File: src/rtl/fifo_drain_arbiter.sv
// Round-robin drain of N_CH registered-read FIFOs into one channel-tagged valid/ready stream.
// Grants are held for at most MAX_BURST reads; a 2-entry buffer hides the FIFO read latency.

module fifo_drain_lane #(
    parameter int WIDTH = 8,
    parameter int CH_W  = 2,
    parameter int IDX   = 0
) (
    input  logic             issue_i,
    input  logic [CH_W-1:0]  issue_ch_i,
    input  logic [CH_W-1:0]  cap_ch_i,
    input  logic             empty_i,
    input  logic [WIDTH-1:0] dout_i,
    output logic             rd_en_o,
    output logic [WIDTH-1:0] dout_o
);
    localparam logic [CH_W-1:0] ID = CH_W'(IDX);

    // The empty gate guarantees the FIFO never sees an rd_en it would have to ignore
    assign rd_en_o = issue_i && (issue_ch_i == ID) && !empty_i;
    assign dout_o  = (cap_ch_i == ID) ? dout_i : '0;
endmodule

module fifo_drain_arbiter #(
    parameter int N_CH      = 4,
    parameter int WIDTH     = 8,
    parameter int MAX_BURST = 4
) (
    input  logic                     clk,
    input  logic                     rst_sync,
    input  logic [N_CH-1:0]          ch_empty,
    output logic [N_CH-1:0]          ch_rd_en,
    input  logic [N_CH*WIDTH-1:0]    ch_dout,
    output logic                     out_valid,
    input  logic                     out_ready,
    output logic [WIDTH-1:0]         out_data,
    output logic [$clog2(N_CH)-1:0]  out_chan
);
    localparam int CH_W = $clog2(N_CH);
    localparam int BC_W = $clog2(MAX_BURST + 1);
    localparam logic [BC_W-1:0] BURST_MAX = BC_W'(MAX_BURST);
    localparam logic [CH_W-1:0] LAST_CH   = CH_W'(N_CH - 1);

    typedef enum logic {IDLE, BURST} state_e;

    typedef struct packed {
        logic [CH_W-1:0]  chan;
        logic [WIDTH-1:0] data;
    } entry_t;

    state_e          state_q;
    logic [CH_W-1:0] rr_ptr_q;
    logic [CH_W-1:0] grant_q;
    logic [BC_W-1:0] burst_cnt_q;
    logic            infl_q;
    logic [CH_W-1:0] infl_ch_q;

    entry_t          ent0_q, ent1_q, ent0_d, ent1_d;
    logic [1:0]      vld_q, vld_d;

    logic            pop, push, space_ok, scan_hit, issue, burst_end;
    logic [1:0]      occ;
    logic [2:0]      fill;
    logic [CH_W-1:0] scan_ch, issue_ch;
    logic [WIDTH-1:0] cap_data;
    logic [N_CH-1:0][WIDTH-1:0] lane_dout;

    assign pop      = vld_q[0] && out_ready;
    assign push     = infl_q;
    assign occ      = {1'b0, vld_q[0]} + {1'b0, vld_q[1]};
    assign fill     = 3'(occ) + 3'(infl_q) - 3'(pop);
    assign space_ok = fill < 3'd2;

    // First non-empty channel at or after rr_ptr; descending k so the nearest hit wins
    always_comb begin
        scan_hit = 1'b0;
        scan_ch  = rr_ptr_q;
        for (int k = N_CH - 1; k >= 0; k--) begin
            automatic int s = int'(rr_ptr_q) + k;
            if (s >= N_CH) s = s - N_CH;
            if (!ch_empty[CH_W'(s)]) begin
                scan_hit = 1'b1;
                scan_ch  = CH_W'(s);
            end
        end
    end

    always_comb begin
        issue     = 1'b0;
        issue_ch  = grant_q;
        burst_end = 1'b0;
        if (!rst_sync) begin
            case (state_q)
                IDLE: begin
                    if (scan_hit && space_ok) begin
                        issue    = 1'b1;
                        issue_ch = scan_ch;
                    end
                end
                BURST: begin
                    if (ch_empty[grant_q] || burst_cnt_q == BURST_MAX) burst_end = 1'b1;
                    else if (space_ok)                                    issue     = 1'b1;
                end
                default: ;
            endcase
        end
    end

    for (genvar i = 0; i < N_CH; i++) begin : g_lane
        fifo_drain_lane #(
            .WIDTH (WIDTH),
            .CH_W  (CH_W),
            .IDX   (i)
        ) u_lane (
            .issue_i    (issue),
            .issue_ch_i (issue_ch),
            .cap_ch_i   (infl_ch_q),
            .empty_i    (ch_empty[i]),
            .dout_i     (ch_dout[i*WIDTH +: WIDTH]),
            .rd_en_o    (ch_rd_en[i]),
            .dout_o     (lane_dout[i])
        );
    end

    always_comb begin
        cap_data = '0;
        for (int i = 0; i < N_CH; i++) cap_data = cap_data | lane_dout[i];
    end

    always_ff @(posedge clk) begin
        if (rst_sync) begin
            state_q     <= IDLE;
            rr_ptr_q    <= '0;
            grant_q     <= '0;
            burst_cnt_q <= '0;
            infl_q      <= 1'b0;
            infl_ch_q   <= '0;
        end else begin
            infl_q    <= issue;
            infl_ch_q <= issue_ch;
            case (state_q)
                IDLE: begin
                    if (issue) begin
                        grant_q     <= issue_ch;
                        burst_cnt_q <= BC_W'(1);
                        state_q     <= BURST;
                    end
                end
                BURST: begin
                    if (burst_end) begin
                        rr_ptr_q    <= (grant_q == LAST_CH) ? '0 : grant_q + CH_W'(1);
                        burst_cnt_q <= '0;
                        state_q     <= IDLE;
                    end else if (issue) begin
                        burst_cnt_q <= burst_cnt_q + BC_W'(1);
                    end
                end
                default: state_q <= IDLE;
            endcase
        end
    end

    // Head lives in ent0; a pop shifts ent1 forward so out_* come straight from a flop
    always_comb begin
        ent0_d = ent0_q;
        ent1_d = ent1_q;
        vld_d  = vld_q;
        case ({push, pop})
            2'b10: begin
                if (!vld_q[0]) begin
                    ent0_d   = '{chan: infl_ch_q, data: cap_data};
                    vld_d[0] = 1'b1;
                end else begin
                    ent1_d   = '{chan: infl_ch_q, data: cap_data};
                    vld_d[1] = 1'b1;
                end
            end
            2'b01: begin
                if (vld_q[1]) ent0_d = ent1_q;
                vld_d = {1'b0, vld_q[1]};
            end
            2'b11: begin
                if (vld_q[1]) begin
                    ent0_d = ent1_q;
                    ent1_d = '{chan: infl_ch_q, data: cap_data};
                end else begin
                    ent0_d = '{chan: infl_ch_q, data: cap_data};
                end
            end
            default: ;
        endcase
    end

    always_ff @(posedge clk) begin
        if (rst_sync) begin
            ent0_q <= '0;
            ent1_q <= '0;
            vld_q  <= '0;
        end else begin
            ent0_q <= ent0_d;
            ent1_q <= ent1_d;
            vld_q  <= vld_d;
        end
    end

    assign out_valid = vld_q[0];
    assign out_data  = ent0_q.data;
    assign out_chan  = ent0_q.chan;
endmodule

File: config.mk
export PLATFORM = ihp-sg13g2
export DESIGN_NAME = fifo_drain_arbiter
export DESIGN_NICKNAME = d
export VERILOG_FILES = /design/src/rtl/fifo_drain_arbiter.sv
export SDC_FILE = /design/constraint.sdc
export NUM_CORES = 1
export LEC_CHECK = 0
export ABC_CLOCK_PERIOD_IN_PS = 1600
export BUFFER_PORTS_ARGS = -buffer_cell sg13g2_buf_2
export CAP_MARGIN = 20
export CORE_MARGIN = 25
export CORE_UTILIZATION = 45
export DETAILED_ROUTE_END_ITERATION = 8
export PLACE_DENSITY_LB_ADDON = 0.08
export RECOVER_POWER = 100
export SETUP_SLACK_MARGIN = 0.02
export SYNTH_ARGS = -nofsm -noshare
export SYNTH_HDL_FRONTEND = slang
export SYNTH_SLANG_ARGS = --single-unit
File: constraint.sdc
create_clock -name clk -period 1.6 [get_ports clk]
set_input_delay 0.32 -clock clk [delete_from_list [all_inputs] [get_ports clk]]
set_output_delay 0.32 -clock clk [all_outputs]
set_load 0.02 [all_outputs]
* Yosys cells after proc, flatten, opt, wreduce, memory -nomap -nowiden
Index checks and enable logic that the tools add are counted.
** Word-level totals
- Bits in registers :: 33
- Input port bits :: 39
- Output and inout port bits :: 15
- Logic and storage cells :: 139
** Operators by class
- Add/subtract/negate cells :: 12
- Magnitude comparators :: 10
- Equal/unequal tests :: 17
- Mux-type cells :: 58
- Bitwise logic cells :: 4
- Reduce and logical (&&, ||, !) cells :: 26
** Operators by type and width (number)
- 2-to-1 mux 10 bit :: 5
- 2-to-1 mux 8 bit :: 4
- one-hot mux 10 bit (3 select lines) :: 1
- 2-to-1 mux 2 bit :: 12
- OR 8 bit :: 3
- 2-to-1 mux 1 bit :: 23
- one-hot mux 10 bit (2 select lines) :: 1
- < comparator 2 x 4 -> 1 bit (second input constant) :: 4
- equality test 2 bit (second input constant) :: 7
- binary-select mux 1 bit (select 2 bit) :: 5
- logical AND 1 bit :: 10
- greater-or-equal comparator 3 bit (second input constant) :: 3
- 2-to-1 mux 3 bit :: 3
- inequality test 2 bit (second input constant) :: 4
- AND reduction 2 bit :: 4
- subtractor 2 x 1 -> 2 bit (second input constant) :: 4
- adder 2 x 2 -> 3 bit (second input constant) :: 2
- equality test 2 x 1 -> 1 bit (second input constant) :: 3
- one-hot mux 3 bit (2 select lines) :: 1
- AND reduction 3 bit :: 2
- logical NOT 1 bit :: 4
- logical NOT 2 bit :: 2
- one-hot mux 1 bit (2 select lines) :: 2
- one-hot mux 2 bit (2 select lines) :: 1
- 16 further kinds :: 17

* Logic depth before layout (Yosys ltp)
Gate-level depths: netlist of the first run.
- Depth after elaboration :: 17
- Mapped depth :: 6
- Gate-level depth less buffers :: 5

* Cells and area by module
Synthesis of the first run repeated with hierarchy kept, for this count alone.
** Second synthesis, totals
- Cells, all modules :: 257
- Area, all modules :: 3755.7 sq um
** By module, submodules not included
- fifo_drain_arbiter :: instances 1, cells each 210, area an instance 3314.8 sq um, seq. area each 1616.6 sq um
- fifo_drain_lane at g_lane[1].u_lane ... :: instances 2, cells each 12, area an instance 107.0 sq um, seq. area each 0.0 sq um
- fifo_drain_lane at g_lane[3].u_lane :: instances 1, cells each 12, area an instance 127.0 sq um, seq. area each 0.0 sq um
- fifo_drain_lane at g_lane[0].u_lane :: instances 1, cells each 11, area an instance 99.8 sq um, seq. area each 0.0 sq um

* Worst setup path before layout of the first run
No wires, ideal clock.
- Kind :: reg-to-output
- Start point :: register vld_q[0]
- End point :: output ch_rd_en[1]
- Arrival :: 1092 ps
- Data required time :: 1280 ps
- Slack :: 188 ps
- Cell stages (with the launch flop) :: 7
- Buffers on the path :: 1
- Cells stage by stage :: dfrbpq_1 nor2b_2 a21o_2 nor3_2 mux2_2 nor2b_1 buf_1
** Between the ends
- Word-level cells in the longest chain between the ends :: 11
- Elaborated cells between the ends (all ways) :: 17
- Classes of those cells :: 3 x add/sub; 1 x order compare; 1 x eq/ne; 8 x mux; 4 x reduce/logical
** Ends and longest elaborated chain
- from (decl) :: RTL line 59 : logic [1:0] vld_q, vld_d;
- from (signal assigned) :: RTL line 202 : vld_q <= vld_d;
- adder 1 x 1 -> 2 bit :: RTL line 70 : assign occ = {1'b0, vld_q[0]} + {1'b0, vld_q[1]};
- adder 2 x 1 -> 3 bit :: RTL line 71 : assign fill = 3'(occ) + 3'(infl_q) - 3'(pop);
- subtractor 3 x 1 -> 3 bit (*) :: RTL line 71
- < comparator 3 x 2 -> 1 bit (*) :: RTL line 72 : assign space_ok = fill < 3'd2;
- logical AND 1 bit :: RTL line 95 : if (scan_hit && space_ok) begin
- 2-to-1 mux 2 bit :: RTL line 95
- 2-to-1 mux 2 bit :: RTL line 93 : case (state_q)
- 2-to-1 mux 2 bit :: RTL line 92 : if (!rst_sync) begin
- equality test 2 x 1 -> 1 bit :: RTL line 20 : assign rd_en_o = issue_i && (issue_ch_i == ID) && !empty_i;
- logical AND 1 bit (*) (2 in series) :: RTL line 20
- to (decl) :: RTL line 32 : output logic [N_CH-1:0] ch_rd_en,
Mark *: on every way between the ends. The rest lies on a longest branch, timed or not.

* Worst setup path after layout of the first run
- Start point :: register infl_q
- End point :: output ch_rd_en[1]
** Between the ends
- Word-level cells in the longest chain between the ends :: 10
- Elaborated cells between the ends (all ways) :: 15
- Classes of those cells :: 2 x add/sub; 1 x order compare; 1 x eq/ne; 8 x mux; 3 x reduce/logical
** Ends and longest elaborated chain
- from (decl) :: RTL line 55 : logic infl_q;
- from (signal assigned) :: RTL line 139 : infl_q <= issue;
- adder 2 x 1 -> 3 bit (*) :: RTL line 71
- subtractor 3 x 1 -> 3 bit (*) :: RTL line 71
- < comparator 3 x 2 -> 1 bit (*) :: RTL line 72
- logical AND 1 bit :: RTL line 95
- 2-to-1 mux 2 bit :: RTL line 95
- 2-to-1 mux 2 bit :: RTL line 93
- 2-to-1 mux 2 bit :: RTL line 92
- equality test 2 x 1 -> 1 bit :: RTL line 20
- logical AND 1 bit (*) (2 in series) :: RTL line 20
Marked as above.

==> impl_metrics.tcl, run 1 <==
set metrics [dict create \
    outcome "finished clean" \
    syn_avg_cell_area_um2 16.66 \
    p_per_area_nw_per_um2 431.1 \
    drv_cap 0 \
    rsz0062_at_grt "yes" \
    wl_metal2_um 4199 \
    cp.arrival_ns 1.22 \
    power_frac_clock 0.219 \
    ys_top_cells_by_area "dfrbpq_1 46%, mux4_1 9.7%, a21oi_1 9.2%" \
    min_period_ns 1.541 \
    viasPerCell 5.370 \
    ys_seq_elements 33 \
    vias 1783 \
    cpPeakStageDelay_ns 0.23 \
    gp_congestion 0.5169 \
    synth.most_common_cell "a21oi_1" \
    fin_crit_sh 0.9633 \
    taps 0 \
    path_clk_slew_ns 0.04 \
    p_leak_nw 211.3 \
    placed_area_um2 4306 \
    cts_sinks 33 \
    portBuffers 53 \
    antenna_found_initial 0 \
    dp_hpwl_um 6094 \
    worst-setup-path-type "register to primary output" \
    wl_metal3_um 3513 \
    ys.flop_type "dfrbpq_1" \
    wire_per_inst_um 23.55 \
    grt_pass1_wl_um 12200 \
    worst-path-buf-inv 1 \
    timing.rr.start "infl_q$_SDFF_PP0_" \
    rows 23 \
    cp.required_ns 1.28 \
    clkLatencyLatePin_ns 0.23 \
    die_h_um 138.8 \
    clockRootBuffer "buf_4" \
    grt_overflow 0 \
    dpl.cell_count 304 \
    ys_warn_count 1 \
    skew_ns 0.007476 \
    cp_max_fo 5 \
    antenna_left 0 \
    track_usage 0.05653 \
    fin_nets 366 \
    timing.fmax_ghz 0.6488 \
    yosysTopAreaCell "dfrbpq_1" \
    grt_pass1_vias 1907 \
    worst_pin_slew_ns 0.2489 \
    fin_area_um2 4560 \
    hp-start "ent1_q[5]$_SDFFE_PP0P_" \
    io_pins 54 \
    htreeDepth 3 \
    synthCells 213 \
    tritoncts.num_buffers 9 \
    vdd_ir_drop_max_uv 3111 \
    hold_class "register to register" \
    cts_buffer_depth 2 \
    core_um2 7679 \
    yosys-top-cells-count "36 x a21oi_1, 33 x dfrbpq_1, 24 x o21ai_1" \
    metal4WireLength_um 105 \
    diodes 0 \
    area_growth_pct 28.48 \
    syn_area_um2 3549 \
    report.final.hold_viol_count 0 \
    cts_tree "done" \
    max_slew_margin 0.9007 \
    p_sw_mw 0.4140 \
    critical-path-top-delay-family "simple AND/OR/NAND/NOR gates" \
    drv_slew 0 \
    setup_tns_ns 0 \
    drt-total-wl_um 7817 \
    die_area_um2 19270 \
    cp-startpoint "infl_q$_SDFF_PP0_" \
    cts_hold_buf 0 \
    internal_power_mw 1.551 \
    slowest_stage "mux2_2" \
    synth_top_area_frac 0.4555 \
    cp-end-kind "primary output" \
    path_cells "or2_1 > a21o_2 > nor3_2 > mux2_2 > nor2b_1 > buf_2" \
    critPathLaunchType "register" \
    initial_core_util 0.4622 \
    die_w_um 138.8 \
    p_comb_frac 0.163 \
    pwr-share-seq 0.618 \
    grt_max_degree 9 \
    first_iter_violations 120 \
    drc_errors 0 \
    dr.pass1.iters 4 \
    fin_cells 332 \
    seq_area_frac_synth 0.4555 \
    yosys.cell_types.count 32 \
    finalSetupViolations 0 \
    switching_share 0.2106 \
    drive_above_1_share 0.1958 \
    power_mw 1.966 \
    drv_fanout 0 \
]
==> layer usage <==
layer | GRT usage | part of all wire | vias to the layer above
Metal1 | - | - | 996
Metal2 | 0.1417 | 0.54 | 774
Metal3 | 0.09023 | 0.45 | 13
Metal4 | 0 | 0.013 | 0
Metal5 | 0 | 0 | -
==> power groups by stage <==
stage / clock [mW] / combinational (mW) / sequential (mW)
finish: 0.431 / 0.320 / 1.21
global route: 0.481 / 0.357 / 1.22
CTS: 0.445 / 0.312 / 1.22
detailed placement: 0 / 0.308 / 1.23
global placement: 0 / 0.304 / 1.23
floorplan: 0 / 0.184 / 1.24
==> path summary, 6_finish.rpt <==
check	to	depth (start not counted)	slack [ns]
max	ch_rd_en[1]	6	0.06
max reg2reg	out_chan[0]$_SDFFE_PP0P_	7	0.46
min reg2reg	ent1_q[5]$_SDFFE_PP0P_	2	0.30
min	ent1_q[5]$_SDFFE_PP0P_	2	0.30
==> sequential cells by signal (all words and copies together), names as in the netlist <==
signal / cells
vld_q: 2
infl_q: 1
rr_ptr_q: 2
burst_cnt_q: 3
ent1_q: 10
out_chan: 2
grant_q: 2
state_q: 1
out_data: 8
infl_ch_q: 2
==> cells by family (layout without fill, tap and decap cells) <==
family | after synthesis | count (layout) | share of synthesized area
DFF | 33 | 33 | 0.4555
buffers and inverters | 19 | 106 | 0.03732
muxes | 15 | 15 | 0.1278
xor gates and xnor gates | 1 | 1 | 0.004090
and+or+nand+nor | 77 | 77 | 0.1948
AOI/OAI and AO/OA | 67 | 67 | 0.1784
other | 1 | 33 | 0.002045
==> placed cells by master, fill, tap and decap left out, types with 4 or more instances in the layout <==
cell type  instances
a21oi_1           34
nor3_1             4
dfrbpq_1          29
mux2_1             5
o21ai_1           24
nor2_1            10
inv_1             12
nand3_1            4
nand2_1           15
buf_2             44
and2_1             9
mux4_1             9
dfrbpq_2           4
or2_1              4
nor2b_1            4
buf_1             41
buf_4              9
nand2b_1          15
tiehi             33
==> per-stage QoR <==
step | util | worst slack [ns] | hold slack, ns
floorplan | - | 0.1875 | 0.2785
global placement | 0.5607 | 0.1443 | 0.2874
detailed placement | 0.5607 | 0.1351 | 0.2911
CTS | 0.5853 | 0.02577 | 0.3022
global route | 0.5938 | -0.03379 | 0.3215
finish | 0.5938 | 0.05879 | 0.3023
==> worst reg2reg max path, stage by stage, from the launching register on <==
cell      delay (ns)
dfrbpq_2        0.20
buf_1           0.09
buf_1           0.09
a21oi_1         0.05
nor2_1          0.22
buf_2           0.19
nor2_1          0.05
nor3_1          0.12
==> what timing repair did <==
item | in CTS | in global routing
setup buffers | 2 | 10
pin swaps | 0 | 3
gates resized for setup | 3 | 4
gates cloned | 0 | 0
endpoints found under the setup margin | 4 | 4
==> layout make-up <==
class | instances | area [µm²]
multi-input cells | 160 | 1804
clock buffers | 9 | 130.6
inverters | 5 | 27.22
fillers | 437 | 3119
flip-flops and latches | 33 | 1624
clock inverters | 7 | 38.10
tie cells | 33 | 239.5
repair buffers | 85 | 696.7
Power figures use the tool's default switching activity.
==> run 2: changes to the inputs <==
--- a/config.mk
+++ b/config.mk
@@ -10,6 +10,7 @@
 export CAP_MARGIN = 20
 export CORE_MARGIN = 25
 export CORE_UTILIZATION = 45
+export CTS_CLUSTER_SIZE = 7
 export DETAILED_ROUTE_END_ITERATION = 8
 export PLACE_DENSITY_LB_ADDON = 0.08
 export RECOVER_POWER = 100
==> constraint.sdc (replaced) <==
create_clock -name clk -period 1.6 [get_ports clk]
set_input_delay 0.48 -clock clk [delete_from_list [all_inputs] [get_ports clk]]
set_output_delay 0.48 -clock clk [all_outputs]
set_load 0.02 [all_outputs]
==> impl_metrics.tcl, run 2 (synthesized netlist as in run 1, its figures left out) <==
set metrics [dict create \
    fin_nets 374 \
    r2r_slack_ns 0.48 \
    min_period_ns 1.754 \
    holdWs_ns 0.3027 \
    vias 1875 \
    worst_pin_slew_ns 0.3387 \
    cts_tree "done" \
    cp_max_fo 5 \
    outcome "complete, but fails checks" \
    slowest_stage "mux2_2" \
    grt_busiest_layer "Metal2" \
    grt_pass1_wl_um 12510 \
    taps 0 \
    setup_tns_ns -0.5942 \
    final.setup.worst_slack_ns -0.1536 \
    clkLatencyLatePin_ns 0.22 \
    regMostFlops "ent1_q" \
    io_pins 54 \
    drv_fanout 0 \
    cts_hold_buf 0 \
    antenna_left 0 \
    dpl.cell_count 320 \
    cts_buffer_depth 2 \
    drc_errors 0 \
    drv_cap 0 \
    fin_crit_sh 1.096 \
    critPathLaunchType "input pin" \
    report.final.hold_viol_count 0 \
    core_um2 7679 \
    die_h_um 138.8 \
    cpPeakStageDelay_ns 0.24 \
    max_slew_margin 0.8649 \
    pre_cts_ws_ns -0.1578 \
    cts_sinks 33 \
    placed_area_um2 4418 \
    grt_pass1_vias 2001 \
    cp-end-kind "primary output" \
    grt_use_metal2 0.1485 \
    critical-path-top-delay-family "simple AND/OR/NAND/NOR gates" \
    grt_use_metal4 0 \
    gp_congestion 0.5468 \
    antenna_found_initial 0 \
    worst-path-buf-inv 2 \
    dr.pass1.iters 4 \
    p_leak_nw 208.7 \
    viasPerCell 5.515 \
    largest_reg_flops 10 \
    grt_max_degree 9 \
    clockRootBuffer "buf_4" \
    initial_core_util 0.4622 \
    violations "setup timing" \
    rsz0062_at_grt "yes" \
    diodes 0 \
    cp.required_ns 1.12 \
    first_iter_violations 74 \
    hold_class "register to register" \
    p_per_area_nw_per_um2 418.3 \
    drt-total-wl_um 7811 \
    final_common_cell "buf_2" \
    worst-setup-path-type "input pin to primary output" \
    track_usage 0.05843 \
    wire_per_inst_um 22.97 \
    tritoncts.num_buffers 9 \
    fin_cells 340 \
    drv_slew 0 \
    portBuffers 53 \
    mostFrequentLayoutCells "46 x buf_2, 41 x buf_1, 35 x a21oi_1" \
    dp_hpwl_um 6197 \
    die_w_um 138.8 \
    cp.arrival_ns 1.27 \
    drive_above_1_share 0.2118 \
    fin_area_um2 4739 \
    skew_ns 0.003772 \
    rows 23 \
    finalSetupViolations 4 \
    vdd_ir_drop_max_uv 2946 \
    path_cells "buf_16 > nor2b_2 > a21o_2 > nor3_2 > mux2_2 > nor2b_1 > buf_2" \
    grt_overflow 0 \
    htreeDepth 3 \
    grtUsagemetal3 0.09168 \
    path_clk_slew_ns 0.04 \
    fill_cells 419 \
    die_area_um2 19270 \
    timing.fmax_ghz 0.5702 \
    area_growth_pct 33.54 \
]
run 2: cell type report:
| type | count | area, µm² | share of cell area |
|---|---|---|---|
| clock buffers | 9 | 130.6 | 0.02757 |
| tie cells | 33 | 239.5 | 0.05054 |
| clock inverters | 7 | 38.10 | 0.008040 |
| flip-flops and latches | 33 | 1620 | 0.3419 |
| repair buffers | 93 | 878.2 | 0.1853 |
| inverters | 5 | 27.22 | 0.005743 |
| multi-input cells | 160 | 1805 | 0.3809 |
run 2: worst min-delay path, delay by kind of cell, from the launching register on:
kind | cells | cell delay [ns]
AO/OA/AOI/OAI | 1 | 0.05
flip-flops | 1 | 0.18
AND/OR/NAND/NOR | 1 | 0.04
run 2: timing repair:
action,in CTS,in global routing
hold endpoints to repair,0,0
setup endpoints to repair,4,4
setup buffers,3,1
pin swaps,6,3
resized for setup,9,4
run 2: report_power, final:
part	internal [mW]	total, mW	switching, mW
clock	0.219	0.431	0.212
sequential	1.19	1.21	0.0275
combinational	0.165	0.338	0.173
total	1.57	1.98	0.413
run 2: routing by layer:
layer   vias up  wire length [µm]
Metal1     1011                 -
Metal2      838              4236
Metal3       26              3475
Metal4        0                99
Metal5        -                 0
run 2: final timing paths:
check	from	to	cells after the start
setup reg to reg	vld_q[1]$_SDFFE_PP0P_	ent1_q[1]$_SDFFE_PP0P_	7
hold / removal	ent1_q[6]$_SDFFE_PP0P_	ent1_q[6]$_SDFFE_PP0P_	2
hold reg to reg	ent1_q[6]$_SDFFE_PP0P_	ent1_q[6]$_SDFFE_PP0P_	2
setup / recovery	out_ready	ch_rd_en[3]	7
run 2: stage by stage:
step           total power [mW]  utilization
2_1_floorplan             1.421            -
4_1_cts                   1.991       0.6139
5_1_grt                   2.072       0.6172
6_report                  1.982       0.6172
3_3_place_gp              1.542       0.5754
3_5_place_dp              1.546       0.5754
==> run 3: changes to the inputs <==
--- a/config.mk
+++ b/config.mk
@@ -12,7 +12,7 @@
 export CORE_UTILIZATION = 45
 export CTS_CLUSTER_SIZE = 7
 export DETAILED_ROUTE_END_ITERATION = 8
-export PLACE_DENSITY_LB_ADDON = 0.08
+export PLACE_DENSITY = 0.69
 export RECOVER_POWER = 100
 export SETUP_SLACK_MARGIN = 0.02
 export SYNTH_ARGS = -nofsm -noshare
==> impl_metrics.tcl, run 3 (synthesized netlist as in run 1, its figures left out) <==
set metrics [dict create \
    outcome "complete, but fails checks" \
    violations "setup timing" \
    track_usage 0.05421 \
    fin_nets 377 \
    wl_metal3_um 3426 \
    drv_cap 0 \
    cp.arrival_ns 1.31 \
    wl_metal2_um 3952 \
    initial_core_util 0.4622 \
    worst-setup-path-type "input pin to primary output" \
    drv_slew 0 \
    final_common_cell "buf_1" \
    io_pins 54 \
    cts_buffer_depth 2 \
    min_period_ns 1.790 \
    timing.fmax_ghz 0.5588 \
    diodes 0 \
    area_growth_pct 34.71 \
    portBuffers 53 \
    rows 23 \
    finalCoreUtilization 0.6226 \
    die_w_um 138.8 \
    core_um2 7679 \
    die_area_um2 19270 \
    rsz0062_at_grt "yes" \
    fill_cells 416 \
    dr.max_layer_used "Metal4" \
    max_slew_margin 0.8463 \
    grt_pass1_vias 1890 \
    fin_crit_sh 1.118 \
    htreeDepth 3 \
    holdWs_ns 0.3013 \
    dr.pass1.iters 4 \
    antenna_left 0 \
    cts_tree "done" \
    mostFrequentLayoutCells "50 x buf_1, 39 x buf_2, 36 x a21oi_1" \
    wire_per_inst_um 21.92 \
    p_leak_nw 208.0 \
    drt-total-wl_um 7520 \
    cts_sinks 33 \
    cts_hold_buf 0 \
    critPathLaunchType "input pin" \
    final.setup.worst_slack_ns -0.1895 \
    drv_fanout 0 \
    cp.required_ns 1.12 \
    hold_class "register to register" \
    grt_max_degree 9 \
    largest_reg_flops 10 \
    clockRootBuffer "buf_4" \
    p_per_area_nw_per_um2 413.4 \
    drive_above_1_share 0.1866 \
    antenna_found_initial 0 \
    cp-startpoint "out_ready" \
    r2r_slack_ns 0.40 \
    metal4WireLength_um 142 \
    cp_max_fo 5 \
    viasPerCell 5.402 \
    worst_pin_slew_ns 0.3854 \
    report.final.hold_viol_count 0 \
    taps 0 \
    power_mw 1.976 \
    grt_overflow 0 \
    hp-start "ent1_q[4]$_SDFFE_PP0P_" \
    vias 1853 \
    clkLatencyLatePin_ns 0.22 \
    gp_congestion 0.5432 \
    grt_pass1_wl_um 11790 \
    drc_errors 0 \
    first_iter_violations 74 \
    vdd_ir_drop_max_uv 4953 \
    die_h_um 138.8 \
    timing.rr.start "vld_q[0]$_SDFFE_PP0P_" \
    skew_ns 0.004320 \
    tritoncts.num_buffers 9 \
    path_clk_slew_ns 0.04 \
    dp_hpwl_um 6072 \
    cp-end-kind "primary output" \
    regMostFlops "ent1_q" \
    finalSetupViolations 4 \
]
[run 3: changes by cell type in the layout (fill, tap and decap cells not counted), sizes merged]
cell,before,now
buf,102,105
[run 3: path summary, 6_finish.rpt]
path | to | cells past startpoint
setup / recovery | ch_rd_en[0] | 8
hold / removal | ent1_q[4]$_SDFFE_PP0P_ | 2
setup reg to reg | out_chan[0]$_SDFFE_PP0P_ | 6
hold reg to reg | ent1_q[4]$_SDFFE_PP0P_ | 2
[run 3: layout make-up]
cell class,instances,area [µm²],share of cell area
inverter,5,27.22,0.005693
tie,33,239.5,0.05009
clock inverter,7,38.10,0.007970
sequential,33,1620,0.3389
timing repair buffer,96,925.3,0.1935
multi-input combinational,160,1800,0.3765
clock buffer,9,130.6,0.02732
[run 3: stage by stage]
step           setup TNS [ns]  cell area, µm²  worst slack, ns  cells
5_1_grt               -0.9059            4781          -0.2405    343
3_5_place_dp          -0.5335            4445          -0.1365    323
4_1_cts               -0.4929            4752          -0.1325    342
6_report              -0.5933            4781          -0.1895    343
2_1_floorplan         -0.4033            3788          -0.1037    245
3_3_place_gp          -0.4854            4445          -0.1235    323
[run 3: layer usage]
metal,up-vias,global-route usage
Metal5,-,0
Metal4,0,0
Metal3,19,0.08660
Metal2,817,0.1358
Metal1,1017,-
[run 3: repair_timing]
action	4_1_cts	5_1_grt
pin swaps	5	1
setup endpoints to repair	4	4
gates resized for setup	12	6
setup buffers	3	1
[run 3: where the power goes]
part | switching, mW | internal (mW) | total [mW]
registers | 0.0274 | 1.19 | 1.21
clock network | 0.201 | 0.219 | 0.420
logic | 0.174 | 0.169 | 0.343
[run 3: worst max-delay path, cell delays in order]
cell and delay (ns):
buf_16 0.05, nor2b_1 0.04, a21o_2 0.15, nor3_2 0.12, mux2_2 0.23, buf_1 0.08
nor2_2 0.07, buf_8 0.09
